[src/rtl/pipe_decoder_pkg.sv]
// Shared opcode, FS/BS encodings and width helpers
// for the pipelined instruction decode stage.
package pipe_decoder_pkg;

  localparam logic [3:0] OP_NOP  = 4'b0000;
  localparam logic [3:0] OP_LB   = 4'b0010;
  localparam logic [3:0] OP_SB   = 4'b0100;
  localparam logic [3:0] OP_ADDI = 4'b0101;
  localparam logic [3:0] OP_ANDI = 4'b0110;
  localparam logic [3:0] OP_ORI  = 4'b0111;
  localparam logic [3:0] OP_BEQ  = 4'b1000;
  localparam logic [3:0] OP_BNE  = 4'b1001;
  localparam logic [3:0] OP_BGEZ = 4'b1010;
  localparam logic [3:0] OP_BLTZ = 4'b1011;
  localparam logic [3:0] OP_RTYP = 4'b1111;

  localparam logic [2:0] FS_ADD = 3'b000;
  localparam logic [2:0] FS_SUB = 3'b001;
  localparam logic [2:0] FS_AND = 3'b101;
  localparam logic [2:0] FS_OR  = 3'b110;

  localparam logic [2:0] BS_NONE = 3'b111;
  localparam logic [2:0] FN_HLT  = 3'b001;

  function automatic int inst_w(input int aw);
    return 3 * aw + 7;
  endfunction

  function automatic int imm_w(input int aw);
    return aw + 3;
  endfunction

endpackage

[src/rtl/pipe_decoder_scoreboard.sv]
// Per-register pending bits for in-flight writes
// and the RAW/WAW hazard query against them.
module pipe_decoder_scoreboard #(
  parameter int REG_AW = 3
) (
  input  logic              clk,
  input  logic              rst_n,
  input  logic              set_en,
  input  logic [REG_AW-1:0] set_addr,
  input  logic              clr_en,
  input  logic [REG_AW-1:0] clr_addr,
  input  logic              held_ld,
  input  logic [REG_AW-1:0] held_dr,
  input  logic              sa_used,
  input  logic [REG_AW-1:0] sa,
  input  logic              sb_used,
  input  logic [REG_AW-1:0] sb,
  input  logic              dr_used,
  input  logic [REG_AW-1:0] dr,
  output logic              hazard
);

  localparam int N = 2 ** REG_AW;

  logic [N-1:0] pend;
  logic [N-1:0] set_vec;
  logic [N-1:0] clr_vec;
  logic [N-1:0] busy;

  always_comb begin
    set_vec = '0;
    clr_vec = '0;
    if (set_en) set_vec[set_addr] = 1'b1;
    if (clr_en) clr_vec[clr_addr] = 1'b1;
    // a retiring write no longer blocks; a held LD bundle always does
    busy = pend & ~clr_vec;
    if (held_ld) busy[held_dr] = 1'b1;
  end

  always_ff @(posedge clk or negedge rst_n) begin
    if (!rst_n) begin
      pend <= '0;
    end else begin
      pend <= (pend & ~clr_vec) | set_vec;
    end
  end

  assign hazard = (sa_used & busy[sa])
                | (sb_used & busy[sb])
                | (dr_used & busy[dr]);

endmodule

[src/rtl/pipe_decoder.sv]
// Decode stage: splits the instruction word into a registered
// control bundle with valid/ready handshake and hazard stalls.
module pipe_decoder
  import pipe_decoder_pkg::*;
#(
  parameter int REG_AW   = 3,
  parameter int DATA_W   = 16,
  parameter int SEXT_IMM = 1,
  localparam int INST_W  = inst_w(REG_AW),
  localparam int IW      = imm_w(REG_AW)
) (
  input  logic              clk,
  input  logic              rst_n,
  input  logic              in_valid,
  output logic              in_ready,
  input  logic [INST_W-1:0] inst,
  output logic              out_valid,
  input  logic              out_ready,
  output logic [REG_AW-1:0] DR,
  output logic [REG_AW-1:0] SA,
  output logic [REG_AW-1:0] SB,
  output logic [DATA_W-1:0] IMM,
  output logic [DATA_W-1:0] OFF,
  output logic [2:0]        FS,
  output logic [2:0]        BS,
  output logic              MB,
  output logic              MD,
  output logic              LD,
  output logic              MW,
  output logic              HLT,
  input  logic              flush,
  input  logic              wb_valid,
  input  logic [REG_AW-1:0] wb_dr,
  output logic              halted,
  output logic [15:0]       stall_cnt
);

  typedef struct packed {
    logic [REG_AW-1:0] dr;
    logic [REG_AW-1:0] sa;
    logic [REG_AW-1:0] sb;
    logic [DATA_W-1:0] imm;
    logic [DATA_W-1:0] off;
    logic [2:0]        fs;
    logic [2:0]        bs;
    logic              mb;
    logic              md;
    logic              ld;
    logic              mw;
    logic              hlt;
  } bundle_t;

  logic [3:0]        op;
  logic [REG_AW-1:0] rs;
  logic [REG_AW-1:0] rt;
  logic [REG_AW-1:0] rd;
  logic [2:0]        funct;
  logic [IW-1:0]     raw;
  logic [DATA_W-1:0] ext;
  bundle_t           dec;
  bundle_t           q;
  logic              sa_used;
  logic              sb_used;
  logic              hazard;
  logic              hs;
  logic              accept;

  assign op    = inst[INST_W-1 -: 4];
  assign rs    = inst[INST_W-5 -: REG_AW];
  assign rt    = inst[INST_W-5-REG_AW -: REG_AW];
  assign rd    = inst[REG_AW+2 -: REG_AW];
  assign funct = inst[2:0];
  assign raw   = inst[IW-1:0];

  always_comb begin
    ext = '0;
    if (SEXT_IMM != 0 && raw[IW-1]) ext = '1;
    ext[IW-1:0] = raw;
  end

  always_comb begin
    dec     = '0;
    dec.bs  = BS_NONE;
    dec.dr  = rd;
    dec.sa  = rs;
    dec.sb  = rt;
    dec.fs  = funct;
    dec.ld  = 1'b1;
    sa_used = 1'b1;
    sb_used = 1'b1;
    unique case (op)
      OP_NOP: begin
        dec.dr  = '0;
        dec.sa  = '0;
        dec.sb  = '0;
        dec.ld  = 1'b0;
        dec.hlt = (funct == FN_HLT);
        sa_used = 1'b0;
        sb_used = 1'b0;
      end
      OP_LB: begin
        dec.dr  = rt;
        dec.sb  = '0;
        dec.mb  = 1'b1;
        dec.fs  = FS_ADD;
        dec.md  = 1'b1;
        dec.imm = ext;
        sb_used = 1'b0;
      end
      OP_SB: begin
        dec.dr  = rt;
        dec.mb  = 1'b1;
        dec.fs  = FS_ADD;
        dec.ld  = 1'b0;
        dec.mw  = 1'b1;
        dec.imm = ext;
      end
      OP_ADDI, OP_ANDI, OP_ORI: begin
        dec.dr  = rt;
        dec.sb  = '0;
        dec.mb  = 1'b1;
        dec.fs  = (op == OP_ADDI) ? FS_ADD :
                  (op == OP_ANDI) ? FS_AND : FS_OR;
        dec.imm = ext;
        sb_used = 1'b0;
      end
      OP_BEQ, OP_BNE, OP_BGEZ, OP_BLTZ: begin
        dec.dr  = '0;
        dec.fs  = FS_SUB;
        dec.ld  = 1'b0;
        dec.mb  = (op == OP_BGEZ) || (op == OP_BLTZ);
        dec.bs  = {1'b0, op[1:0]};
        dec.off = ext;
      end
      default: begin
      end
    endcase
  end

  pipe_decoder_scoreboard #(
    .REG_AW (REG_AW)
  ) u_sb (
    .clk      (clk),
    .rst_n    (rst_n),
    .set_en   (hs & q.ld),
    .set_addr (q.dr),
    .clr_en   (wb_valid),
    .clr_addr (wb_dr),
    .held_ld  (out_valid & q.ld),
    .held_dr  (q.dr),
    .sa_used  (sa_used),
    .sa       (dec.sa),
    .sb_used  (sb_used),
    .sb       (dec.sb),
    .dr_used  (dec.ld),
    .dr       (dec.dr),
    .hazard   (hazard)
  );

  assign hs       = out_valid & out_ready & ~flush;
  assign in_ready = ~halted & ~hazard & ~(out_valid & q.hlt)
                  & (~out_valid | out_ready);
  assign accept   = in_valid & in_ready & ~flush;

  always_ff @(posedge clk or negedge rst_n) begin
    if (!rst_n) begin
      out_valid <= 1'b0;
      q         <= '0;
      q.bs      <= BS_NONE;
      halted    <= 1'b0;
      stall_cnt <= '0;
    end else begin
      if (flush)       out_valid <= 1'b0;
      else if (accept) out_valid <= 1'b1;
      else if (hs)     out_valid <= 1'b0;
      if (accept) q <= dec;
      if (hs && q.hlt) halted <= 1'b1;
      if (in_valid && hazard && stall_cnt != 16'hFFFF)
        stall_cnt <= stall_cnt + 16'd1;
    end
  end

  assign DR  = q.dr;
  assign SA  = q.sa;
  assign SB  = q.sb;
  assign IMM = q.imm;
  assign OFF = q.off;
  assign FS  = q.fs;
  assign BS  = q.bs;
  assign MB  = q.mb;
  assign MD  = q.md;
  assign LD  = q.ld;
  assign MW  = q.mw;
  assign HLT = q.hlt;

endmodule

[config.mk]
export PLATFORM = asap7
export DESIGN_NAME = pipe_decoder
export DESIGN_NICKNAME = d
export VERILOG_FILES = /design/src/rtl/pipe_decoder_pkg.sv /design/src/rtl/pipe_decoder_scoreboard.sv /design/src/rtl/pipe_decoder.sv
export SDC_FILE = /design/constraint.sdc
export NUM_CORES = 1
export LEC_CHECK = 0
export BUFFER_PORTS_ARGS = -buffer_cell BUFx4_ASAP7_75t_R
export CORE_MARGIN = 2
export CORE_UTILIZATION = 35
export CORNER = BC
export DETAILED_ROUTE_END_ITERATION = 6
export PLACE_DENSITY = 0.57
export SYNTH_ARGS = -nofsm -noshare
export SYNTH_HDL_FRONTEND = slang
export SYNTH_SLANG_ARGS = --single-unit
[constraint.sdc]
# times in ps, capacitances in fF
create_clock -name clk -period 810 [get_ports clk]
set_input_delay 243 -clock clk [delete_from_list [all_inputs] [get_ports clk]]
set_output_delay 243 -clock clk [all_outputs]
set_load 10 [all_outputs]
=== After elaboration in Yosys (flattened, before gate mapping) ===
Index checks and enable logic that the tools add are counted.

* Add/sub/neg operators: 1
* Multiply operators: 0
* Div/mod/pow operators: 0
* $lt $le $gt $ge: 7
* Equality and inequality tests: 11
* Shifts and indexed selects: 0
* Multiplexer cells: 33
* Bitwise gates (word level): 25
* Reduce and logical (&&, ||, !) cells: 15

{| class="wikitable"
|+ Operators by type and width
! operator !! number
|-
| two-way mux 16 bit || 3
|-
| two-way mux 8 bit || 3
|-
| less-than comparator 3 x 4 -> 1 bit (second input constant) || 5
|-
| adder 16 x 1 -> 16 bit (second input constant) || 1
|-
| == test 4 x 3 -> 1 bit (second input constant) || 4
|-
| == test 4 bit (second input constant) || 4
|-
| != test 16 bit (second input constant) || 1
|-
| OR 8 bit || 2
|-
| OR reduction 5 bit || 3
|-
| two-way mux 1 bit || 14
|-
| AND 1 bit || 13
|-
| two-way mux 3 bit || 4
|-
| binary-select mux 1 bit (select 3 bit) || 3
|-
| case mux 3 bit (3 select lines) || 1
|-
| AND 8 bit || 1
|-
| NOT 8 bit || 1
|-
| demux 1 bit (select 3 bit) || 2
|-
| >= comparator 3 x 1 -> 1 bit (second input constant) || 2
|-
| case mux 3 bit (2 select lines) || 1
|-
| OR reduction 6 bit || 1
|-
| logical AND 1 bit || 5
|-
| NOT 1 bit || 5
|-
| == test 4 x 2 -> 1 bit (second input constant) || 1
|-
| zero test 4 bit || 1
|-
| 9 further kinds || 11
|}

* Register bits after elaboration: 78
* Bits in latches: 0
* RAM bits: 0
* Memory bits (read-only): 0
* Input port bits: 25
* Word-level logic and storage cells: 108
* Memories: 0

=== Longest topological paths before layout ===
Gate-level depths: netlist of run 1.

* Word-level depth: 22
* Mapped depth: 13
* Mapped depth without buffers: 9

=== Cells and area by module ===
From an unflattened synthesis of run 1, not the netlist that was laid out.

* Cells, all modules: 408
* Area total of the unflattened synthesis: 51.117 sq um

{| class="wikitable"
|+ Modules (own cells, without submodules)
! module !! times used !! cells each !! area an instance (sq um) !! sequential area each (sq um)
|-
| pipe_decoder || 1 || 289 || 38.520 || 18.954
|-
| pipe_decoder_scoreboard || 1 || 119 || 12.597 || 3.033
|}

=== Worst setup path before layout of run 1 ===
OpenSTA, ideal clock, no wires.

* Path kind: in2out
* From: in inst[13]
* To: out in_ready
* Data arrival time: 462.3 ps
* Required time: 567.0 ps
* Path slack: 104.7 ps
* Stages on the path: 10
* Path through: BUFx6f -> OR3x2 -> OR2x2 -> BUFx6f -> AND3x1 -> OA211x2 -> OR4x1 -> OR4x1 -> NOR2x1 -> AND3x1

* Cells in the longest elaborated chain, start to end: 12

{| class="wikitable"
|+ RTL lines
! element !! RTL line !! text
|-
| from (decl) || pipe_decoder.sv:16 || <nowiki>input logic [INST_W-1:0] inst,</nowiki>
|-
| == test 4 x 3 -> 1 bit (tied with other cells) || pipe_decoder.sv:91 || <nowiki>unique case (op)</nowiki>
|-
| OR reduction 5 bit (no line) || -- ||
|-
| two-way mux 3 bit || pipe_decoder.sv:91 ||
|-
| binary-select mux 1 bit (select 3 bit) || pipe_decoder_scoreboard.sv:49 || <nowiki>| (sb_used & busy[sb])</nowiki>
|-
| two-way mux 1 bit (implied by the code) || pipe_decoder_scoreboard.sv:49 ||
|-
| AND 1 bit || pipe_decoder_scoreboard.sv:49 ||
|-
| OR 1 bit || pipe_decoder_scoreboard.sv:49 ||
|-
| OR 1 bit * || pipe_decoder_scoreboard.sv:50 || <nowiki>| (dr_used & busy[dr]);</nowiki>
|-
| NOT 1 bit * || pipe_decoder.sv:161 || <nowiki>assign in_ready = ~halted & ~hazard & ~(out_valid & q.hlt)</nowiki>
|-
| AND 1 bit * (2 in a row) || pipe_decoder.sv:161 ||
|-
| AND 1 bit * || pipe_decoder.sv:162 || <nowiki>& (~out_valid | out_ready);</nowiki>
|-
| to (decl) || pipe_decoder.sv:15 || <nowiki>output logic in_ready,</nowiki>
|}

Every way passes the cells marked *; elsewhere a longest branch is shown, timed or not. The select of a mux whose other input is x is not followed.

=== Worst setup path in the final report of run 1 ===
* From: in inst[14]
* To: out in_ready

The elaborated chain is that of the path after synthesis.

==> reports/results.tsv, run 1 <==
stage	metric	value	unit
clocking	Worst-Skew Late Latency	46	ps
critical_path	CP Class	in2out	
clocking	clock buffer count from CTS	9	
drt	final WL	1.312	mm
drt	total number of vias	4047	
synthesis	Ys Warns	1	
clocking	clock slew at reported path FFs	15	ps
timing	FMAX	1.357	GHz
synthesis	Synth Instances	424	
clocking	post-cts repair resize count	0	
layout	fill count	834	
clocking	CTS H-tree depth	3	
synthesis	asr flop ratio synth	100.0	%
clocking	CTS sink count	58	
die	# IOs	96	
global_routing	pin count of the biggest net entering global routing	59	
worst_hold_path	hold crit path type	reg2reg	
clocking	Post-CTS Setup Bufs	0	
drt	Remaining DRCs	0	
outcome	status	finished clean	
critical_path	critical path arrival	494	ps
drt	DRT Pass-1 Iters	3	
timing	worst-margin pin slew	187.4	ps
die	Vert. Die Dim	16.63	um
clocking	Root Driver	BUFx4	
layout	Area Growth Syn to Fin	23.03	%
die	row count	46	
die	Initial Util	35.89	%
die	Die X	16.63	um
drt	routed vias/inst	6.274	
timing	RSZ-0062 raised after global routing	no	
synthesis	Seq cells post-synth	58	
critical_path	Crit Path Max Fanout	14	
critical_path	CP endpoint kind	output port	
timing	clk_skew	2.807	ps
synthesis	Mapped Area	55.84	um2
drt	Routed Antenna Nets	0	
timing	Relative slew margins	41.43	%
critical_path	startpoint type of the worst setup path	input pin	
flow_run	max_cap viols	0	
synthesis	Cell variety after synth	38	
synthesis	Syn Area/Cell	0.1317	um2
clocking	hold buffer count at cts	0	
clocking	CTS tree	built	
global_routing	vias in the first global route	3835	
layout	fin nets	573	
timing	fin crit share	90.99	%
pwr	cell leakage power	37.87	nW
pwr	Pwr Total	744.1	uW
pwr	Cell Pwr Density	10830	mW/mm2
timing	min cycle time layout	737.0	ps
drt	WL/cell	2.034	um
global_routing	first-pass GRT wire length	2.075	mm
timing	Slew Limit Fails	0	
placed_design	RD Place Congestion	0.5427	
timing	endpoints failing hold	0	
timing	total negative slack	0	ps
layout	fraction of layout instances using a drive strength above 1	34.54	%
synthesis	post-synthesis sequential area ratio	39.37	%
pwr	VDD IR max	2476	uV
drt	initial DRC count	164	
layout	n_diodes	0	
timing	endpoints failing setup	0	
global_routing	GRT overflow	0	
critical_path	Critical Path RT	567	ps
placed_design	DP Wirelength	1.038	mm
placed_design	port bufs	95	
global_routing	Tot GR Track Use	5.866	%
die	core area	155.6	um2
die	Die ar.	276.6	um2
synthesis	top_reg_cell synth	DFFASRHQNx1	
clocking	CTS Buffer Depth	2	
-- power breakdown --
group | internal (mW) | leakage [nW] | switching [mW]
Clock | 0.0509 | 1.40 | 0.0388
Sequential | 0.161 | 6.84 | 0.0420
Combinational | 0.157 | 29.6 | 0.294
Total | 0.369 | 37.9 | 0.375
-- cells in the final DEF (no fill, tap or decap), types with 6 or more instances in the layout --
| master | n |
|---|---|
| NAND2x1 | 29 |
| AND3x1 | 17 |
| AOI21x1 | 35 |
| NOR2x1 | 14 |
| AND4x1 | 10 |
| OA21x2 | 20 |
| DFFASRHQNx1 | 58 |
| OR2x2 | 9 |
| XNOR2x1 | 8 |
| XNOR2x2 | 6 |
| INVx1 | 77 |
| AND2x2 | 18 |
| OA211x2 | 12 |
| AO21x1 | 15 |
| OR4x1 | 9 |
| BUFx4 | 104 |
| TIEHIx1 | 58 |
| OR3x1 | 12 |
-- kinds of logic (layout without fill, tap and decap cells) --
logic type | Yosys count | in the layout | synth area share, %
DFF | 58 | 58 | 39.37
xor gates and xnor gates | 14 | 14 | 4.230
buffers and inverters | 118 | 190 | 13.13
AOI/OAI and AO/OA | 96 | 96 | 19.58
other | 1 | 58 | 0.07833
and+or+nand+nor | 137 | 137 | 23.60
-- through the flow --
stage / cells / hold WS [ps] / cell area [um2] / utilization, % / setup WS [ps]
floorplan: 481 / 38.02 / 58.33 / - / 104.7
global placement: 629 / 39.19 / 66.91 / 43.00 / 79.56
detailed placement: 629 / 39.42 / 66.91 / 43.00 / 75.79
CTS: 645 / 39.87 / 68.70 / 44.15 / 75.54
global route: 645 / 40.39 / 68.70 / 44.15 / 66.69
finish: 645 / 39.51 / 68.70 / 44.15 / 73.01
-- final timing paths --
check                               startpoint                        end  slack (ps)  depth (start not counted)
max                                   inst[14]                   in_ready          73                         10
min                        IMM[14]$_DFFE_PN0P_        IMM[14]$_DFFE_PN0P_          40                          1
max reg2reg                  DR[0]$_DFFE_PN0P_         OFF[1]$_DFFE_PN0P_         399                         10
min reg2reg                IMM[14]$_DFFE_PN0P_        IMM[14]$_DFFE_PN0P_          40                          1
max in group asynchronous                rst_n          BS[1]$_DFFE_PN1P_         526                          1
min in group asynchronous                rst_n  stall_cnt[12]$_DFFE_PN0P_         207                          1
-- cell type report --
| type | instances | area [um2] | share of cell area [%] |
|---|---|---|---|
| Sequential cell | 58 | 21.99 | 32.00 |
| Tap cell | 92 | 2.683 | 3.905 |
| Tie cell | 58 | 2.537 | 3.693 |
| Timing Repair Buffer | 96 | 9.783 | 14.24 |
| Inverter | 78 | 3.426 | 4.987 |
| Clock inverter | 1 | 0.07290 | 0.1061 |
| Multi-Input combinational cell | 247 | 26.49 | 38.56 |
| Clock buffer | 15 | 1.720 | 2.504 |
-- synthesized netlist by cell type (4+ instances only) --
cell type    number  area, um2
AO32x1            4     0.4666
DFFASRHQNx1      58      21.99
NAND2x1          29      2.537
NOR2x1           14      1.225
XNOR2x1           8      1.400
INVx1            77      3.368
AOI21x1          35      4.082
BUFx6f            5     0.7290
OR2x2             9     0.7873
AND2x2           18      1.575
BUFx3             4     0.3499
BUFx2            28      2.041
OA211x2          12      1.400
OA21x2           20      2.041
AND5x1            5     0.5832
AND3x1           17      1.487
XNOR2x2           6     0.9623
OR4x1             9     0.9185
OR3x1            13      1.137
AO21x1           15      1.312
AND4x1           10      1.021
-- state kept, by name, indices dropped and copies added, names as in the netlist --
register / flops
MW: 1
u_sb.pend: 8
DR: 3
MD: 1
halted: 1
FS: 3
IMM: 6
stall_cnt: 16
SB: 3
HLT: 1
SA: 3
out_valid: 1
MB: 1
OFF: 6
BS: 3
LD: 1
-- metal layers --
| metal | up-vias | wire length [um] | track usage [%] |
|---|---|---|---|
| M1 | 1558 | - | - |
| M2 | 2208 | 484 | 11.95 |
| M3 | 209 | 614 | 10.95 |
| M4 | 72 | 134 | 3.382 |
| M5 | 0 | 79 | 2.577 |
| M6 | 0 | 0 | 0 |
| M7 | - | 0 | 0 |
-- worst max-delay path, stage by stage --
cell     delay [ps]
BUFx4            23
INVx1            25
AO21x1           28
OA211x2          25
OA211x2          26
OR4x1            26
OR4x1            33
NOR2x1           12
AND3x1           22
BUFx4            27
Note: power is estimated with default switching activity, not from simulation.
==> inputs of run 2 (changes only) <==
--- a/config.mk
+++ b/config.mk
@@ -9,6 +9,7 @@
 export CORE_MARGIN = 2
 export CORE_UTILIZATION = 35
 export CORNER = BC
+export CTS_BUF_LIST = BUFx8_ASAP7_75t_R
 export DETAILED_ROUTE_END_ITERATION = 6
 export PLACE_DENSITY = 0.57
 export SYNTH_ARGS = -nofsm -noshare
==> run 2 against run 1 <==
  * Critical path type unchanged
  * Final cell count stayed put
  * Sequential power about the same
  * Setup slack better by 0.31 ps
  * Critical endpoint unchanged
==> reports/results.tsv, run 2 (synthesized netlist as in run 1, its figures left out) <==
stage	metric	value	unit
outcome	status	finished clean	
pwr	Cell Pwr Density	10980	mW/mm2
placed_design	RD Place Congestion	0.5427	
drt	initial DRC count	126	
layout	multi-input logic area	26.49	um2
global_routing	vias in the first global route	3833	
pwr	cell leakage power	38.28	nW
die	Vert. Die Dim	16.63	um
critical_path	critical path arrival	494	ps
drt	WL/cell	2.036	um
layout	commonest cells after routing, fill and taps aside	BUFx4, INVx1, DFFASRHQNx1, TIEHIx1, AOI21x1	
critical_path	startpoint type of the worst setup path	input pin	
drt	final WL	1.313	mm
critical_path	worst stage delay on the critical path	33	ps
critical_path	FF-to-FF path depth	10	
layout	Design Area, Final	69.09	um2
critical_path	critical path launch point	inst[14]	
drt	Remaining DRCs	0	
layout	fraction of layout instances using a drive strength above 1	34.00	%
drt	Routed Antenna Nets	0	
die	Die ar.	276.6	um2
timing	total negative slack	0	ps
critical_path	crit path max-delay cell type	OR4x1	
worst_hold_path	hold crit path type	reg2reg	
timing	Relative slew margins	42.42	%
critical_path	reg2reg start	DR[0]$_DFFE_PN0P_	
timing	worst-margin pin slew	184.3	ps
global_routing	first-pass GRT wire length	2.075	mm
clocking	post-cts repair resize count	0	
timing	min cycle time layout	736.7	ps
clocking	clock buffer count from CTS	9	
worst_hold_path	hold wc startpoint	IMM[14]$_DFFE_PN0P_	
drt	DRT Pass-1 Iters	4	
layout	register area	21.99	um2
die	row count	46	
timing	Slew Limit Fails	0	
global_routing	Tot GR Track Use	5.883	%
timing	clk_skew	1.958	ps
clocking	Worst-Skew Late Latency	40	ps
die	Die X	16.63	um
layout	fill count	829	
drt	total number of vias	4040	
drt	M3 WL post-DR	616	um
timing	FMAX	1.357	GHz
placed_design	DP Wirelength	1.038	mm
layout	largest registers	stall_cnt x16, u_sb.pend x8	
placed_design	port bufs	95	
worst_hold_path	hold path cells	1	
timing	hold slack final	39.52	ps
critical_path	CP Class	in2out	
layout	Area Growth Syn to Fin	23.73	%
layout	max reg flops	16	
clocking	CTS H-tree depth	3	
global_routing	GRT overflow	0	
drt	M4 WL post-DR	133	um
drt	routed vias/inst	6.264	
critical_path	Crit Path Max Fanout	14	
clocking	CTS sink count	58	
global_routing	pin count of the biggest net entering global routing	59	
clocking	Post-CTS Setup Bufs	0	
die	# IOs	96	
drt	wire length on M2	484	um
critical_path	Worst R2R End	OFF[1]$_DFFE_PN0P_	
critical_path	CP endpoint kind	output port	
clocking	CTS Buffer Depth	2	
pwr	VDD IR max	2479	uV
layout	fin nets	573	
placed_design	DP Area	66.91	um2
critical_path	Critical Path RT	567	ps
clocking	hold buffer count at cts	0	
timing	fin crit share	90.95	%
timing	RSZ-0062 raised after global routing	no	
die	core area	155.6	um2
critical_path	reg2reg setup slack	401	ps
timing	endpoints failing setup	0	
worst_hold_path	hold endpoint	IMM[14]$_DFFE_PN0P_	
layout	n_diodes	0	
die	Initial Util	35.89	%
clocking	Root Driver	BUFx8	
layout	Top reg by flops	stall_cnt	
timing	endpoints failing hold	0	
layout	commonest non-fill, non-tap cell in the layout	BUFx4	
clocking	clock slew at reported path FFs	10	ps
clocking	CTS tree	built	
flow_run	max_cap viols	0	
critical_path	Critical Path, Cell by Cell	BUFx4 > INVx1 > AO21x1 > OA211x2 > OA211x2 > OR4x1 > OR4x1 > NOR2x1 > AND3x1 > BUFx4	
==> run 2: cell count changes in the layout (fill, tap and decap cells not counted) <==
| cell | change |
|---|---|
| BUFx4 | -9 |
| BUFx12 | -1 |
| BUFx8 | +9 |
| BUFx2 | -3 |
| INVx2 | +1 |
| INVx1 | +3 |
==> run 2: through the flow <==
stage	instances	setup slack [ps]	utilization (%)	power, mW
final	645	73.32	44.41	0.7589
after global routing	645	66.69	44.41	0.7835
after CTS	645	75.54	44.41	0.7667
after detailed placement	629	75.79	43.00	0.6614
after global placement	629	79.56	43.00	0.6597
after floorplan	481	104.7	-	0.5575
==> run 2: per-layer routing <==
layer  global-route usage [%]  part of all wire (%)
M2                      11.89                    37
M3                      11.01                    47
M4                      3.382                    10
M5                      2.649                   5.9
M6                          0                     0
M7                          0                     0
==> run 2: power by group <==
group	leakage, nW	switching, mW	internal, mW
clock network	1.80	0.0414	0.0628
logic	29.6	0.294	0.157
registers	6.84	0.0419	0.162
total	38.3	0.377	0.382
==> run 2: worst max path at each step <==
stage	endpoint	slack [ps]
floorplan	in_ready	105
global placement	in_ready	80
detailed placement	in_ready	76
CTS	in_ready	76
global route	in_ready	67
finish	in_ready	73
==> run 2: layout make-up <==
type	count	area share, %
multi-input combinational	247	38.34
inverter	78	4.959
tie	58	3.672
sequential	58	31.82
tap	92	3.883
timing repair buffer	96	14.16
clock inverter	5	0.3798
clock buffer	11	2.785
==> run 2: critical path, delay by kind of cell <==
kind / cells / cell delay (ps)
AND/OR/NAND/NOR: 4 / 94
buffers and inverters: 3 / 74
AO/OA/AOI/OAI: 3 / 79
==> inputs of run 3 (changes only) <==
--- a/config.mk
+++ b/config.mk
@@ -6,12 +6,14 @@
 export NUM_CORES = 1
 export LEC_CHECK = 0
 export BUFFER_PORTS_ARGS = -buffer_cell BUFx4_ASAP7_75t_R
+export CELL_PAD_IN_SITES_DETAIL_PLACEMENT = 1
+export CELL_PAD_IN_SITES_GLOBAL_PLACEMENT = 1
 export CORE_MARGIN = 2
 export CORE_UTILIZATION = 35
 export CORNER = BC
 export CTS_BUF_LIST = BUFx8_ASAP7_75t_R
 export DETAILED_ROUTE_END_ITERATION = 6
-export PLACE_DENSITY = 0.57
+export PLACE_DENSITY = 0.69
 export SYNTH_ARGS = -nofsm -noshare
 export SYNTH_HDL_FRONTEND = slang
 export SYNTH_SLANG_ARGS = --single-unit
==> run 3 against run 2 <==
  * Setup slack lost 1.7 ps
  * Combinational power is essentially flat
  * Sequential power is essentially flat
  * Register-to-register slack lost 3 ps
  * Largest power group unchanged
  * Global-route usage grew 0.16 points
  * Non-clock buffer count is the same
  * Flip-flop and latch count is the same
  * Maximum frequency shrank 0.23%
  * Count of clock-buffer cells in the layout is the same
  * Critical path type unchanged
==> reports/results.tsv, run 3 (synthesized netlist as in run 1, its figures left out) <==
stage	metric	value	unit
clocking	CTS Buffer Depth	2	
timing	min cycle time layout	738.4	ps
critical_path	critical path arrival	495	ps
layout	Top reg by flops	stall_cnt	
global_routing	pin count of the biggest net entering global routing	59	
pwr	NetSw	378.3	uW
layout	fraction of layout instances using a drive strength above 1	34.30	%
placed_design	DP Wirelength	1.090	mm
drt	total number of vias	4063	
pwr	sw frac	49.77	%
die	# IOs	96	
layout	max reg flops	16	
drt	DRT Pass-1 Iters	4	
critical_path	CP Class	in2out	
die	core area	155.6	um2
timing	worst-margin pin slew	197.5	ps
drt	initial DRC count	64	
drt	routed vias/inst	6.319	
placed_design	port bufs	95	
layout	Final Instance Count excl. Fillers	643	
layout	commonest cells after routing, fill and taps aside	BUFx4, INVx1, DFFASRHQNx1, TIEHIx1, AOI21x1	
clocking	clock slew at reported path FFs	10	ps
layout	Design Area, Final	69.02	um2
layout	fin nets	573	
drt	Remaining DRCs	0	
placed_design	DP Area	66.91	um2
global_routing	Tot GR Track Use	6.042	%
clocking	CTS sink count	58	
die	Vert. Die Dim	16.63	um
timing	RSZ-0062 raised after global routing	no	
clocking	clock buffer count from CTS	9	
placed_design	RD Place Congestion	0.5396	
critical_path	Critical Path RT	567	ps
global_routing	GRT overflow	0	
critical_path	startpoint type of the worst setup path	input pin	
timing	setup ws final	71.63	ps
die	Die ar.	276.6	um2
pwr	VDD IR max	2059	uV
worst_hold_path	hold crit path type	reg2reg	
pwr	Combinational Power Share	59.4	%
layout	Area Growth Syn to Fin	23.60	%
timing	FMAX	1.354	GHz
layout	fill count	1011	
timing	Relative slew margins	38.29	%
timing	Slew Limit Fails	0	
layout	n_diodes	0	
drt	final WL	1.360	mm
pwr	clock share of power	13.6	%
outcome	status	finished clean	
drt	Routed Antenna Nets	0	
pwr	Sequential Power Share	27.0	%
clocking	Post-CTS Setup Bufs	0	
critical_path	CP endpoint kind	output port	
layout	largest registers	stall_cnt x16, u_sb.pend x8	
pwr	cell leakage power	38.26	nW
timing	clk_skew	1.769	ps
layout	commonest non-fill, non-tap cell in the layout	BUFx4	
die	Initial Util	35.89	%
flow_run	max_cap viols	0	
pwr	internal power	381.7	uW
die	Die X	16.63	um
critical_path	Crit Path Max Fanout	14	
clocking	hold buffer count at cts	0	
timing	endpoints failing hold	0	
timing	fin crit share	91.16	%
timing	total negative slack	0	ps
global_routing	vias in the first global route	4037	
global_routing	first-pass GRT wire length	2.150	mm
drt	WL/cell	2.115	um
placed_design	dpl cells	629	
die	row count	46	
timing	endpoints failing setup	0	
pwr	Pwr Total	760.0	uW
placed_design	pre-CTS WS	73.58	ps
clocking	CTS H-tree depth	3	
clocking	post-cts repair resize count	0	
clocking	Root Driver	BUFx8	
clocking	CTS tree	built	
clocking	Worst-Skew Late Latency	40	ps
pwr	Cell Pwr Density	11010	mW/mm2
run 3: metal layers:
metal,vias to the layer above,wire length [um],GRT usage (%)
M7,-,0,0
M6,0,0,0
M5,0,81,2.881
M4,68,111,2.779
M3,184,653,11.62
M2,2257,513,12.33
M1,1554,-,-
run 3: worst max-delay path, cell delays in order:
cell	delay [ps]
BUFx4	22
INVx1	25
AO21x1	28
OA211x2	25
OA211x2	26
OR4x1	26
OR4x1	34
NOR2x1	13
AND3x1	21
BUFx4	26
run 3: final timing paths:
path	from	endpoint	slack, ps	cells past startpoint
min reg2reg	MB$_DFFE_PN0P_	MB$_DFFE_PN0P_	39	1
min	MB$_DFFE_PN0P_	MB$_DFFE_PN0P_	39	1
max in group asynchronous	rst_n	BS[1]$_DFFE_PN1P_	532	1
min in group asynchronous	rst_n	IMM[4]$_DFFE_PN0P_	219	1
max	inst[14]	in_ready	72	10
max reg2reg	DR[0]$_DFFE_PN0P_	IMM[4]$_DFFE_PN0P_	398	10
run 3: power groups by stage:
stage	combinational (mW)	clock [mW]	sequential, mW
after floorplan	0.364	0	0.194
after global placement	0.453	0	0.207
after detailed placement	0.456	0	0.208
after CTS	0.457	0.106	0.206
after global routing	0.467	0.109	0.209
final	0.451	0.104	0.205
run 3: through the flow:
| stage | hold WS [ps] | utilization (%) |
|---|---|---|
| after floorplan | 38.02 | - |
| after global placement | 39.27 | 43.00 |
| after detailed placement | 39.55 | 43.00 |
| after CTS | 39.88 | 44.36 |
| after global routing | 40.71 | 44.36 |
| final | 39.48 | 44.36 |
run 3: area by class of cell:
class                           count  area [um2]  area share [%]
Multi-Input combinational cell    247       26.49           38.38
Sequential cell                    58       21.99           31.85
Timing Repair Buffer               96       9.783           14.17
Inverter                           78       3.426           4.964
Tap cell                           92       2.683           3.887
Tie cell                           58       2.537           3.676
Clock buffer                       11       1.925           2.788
Clock inverter                      3      0.1895          0.2746
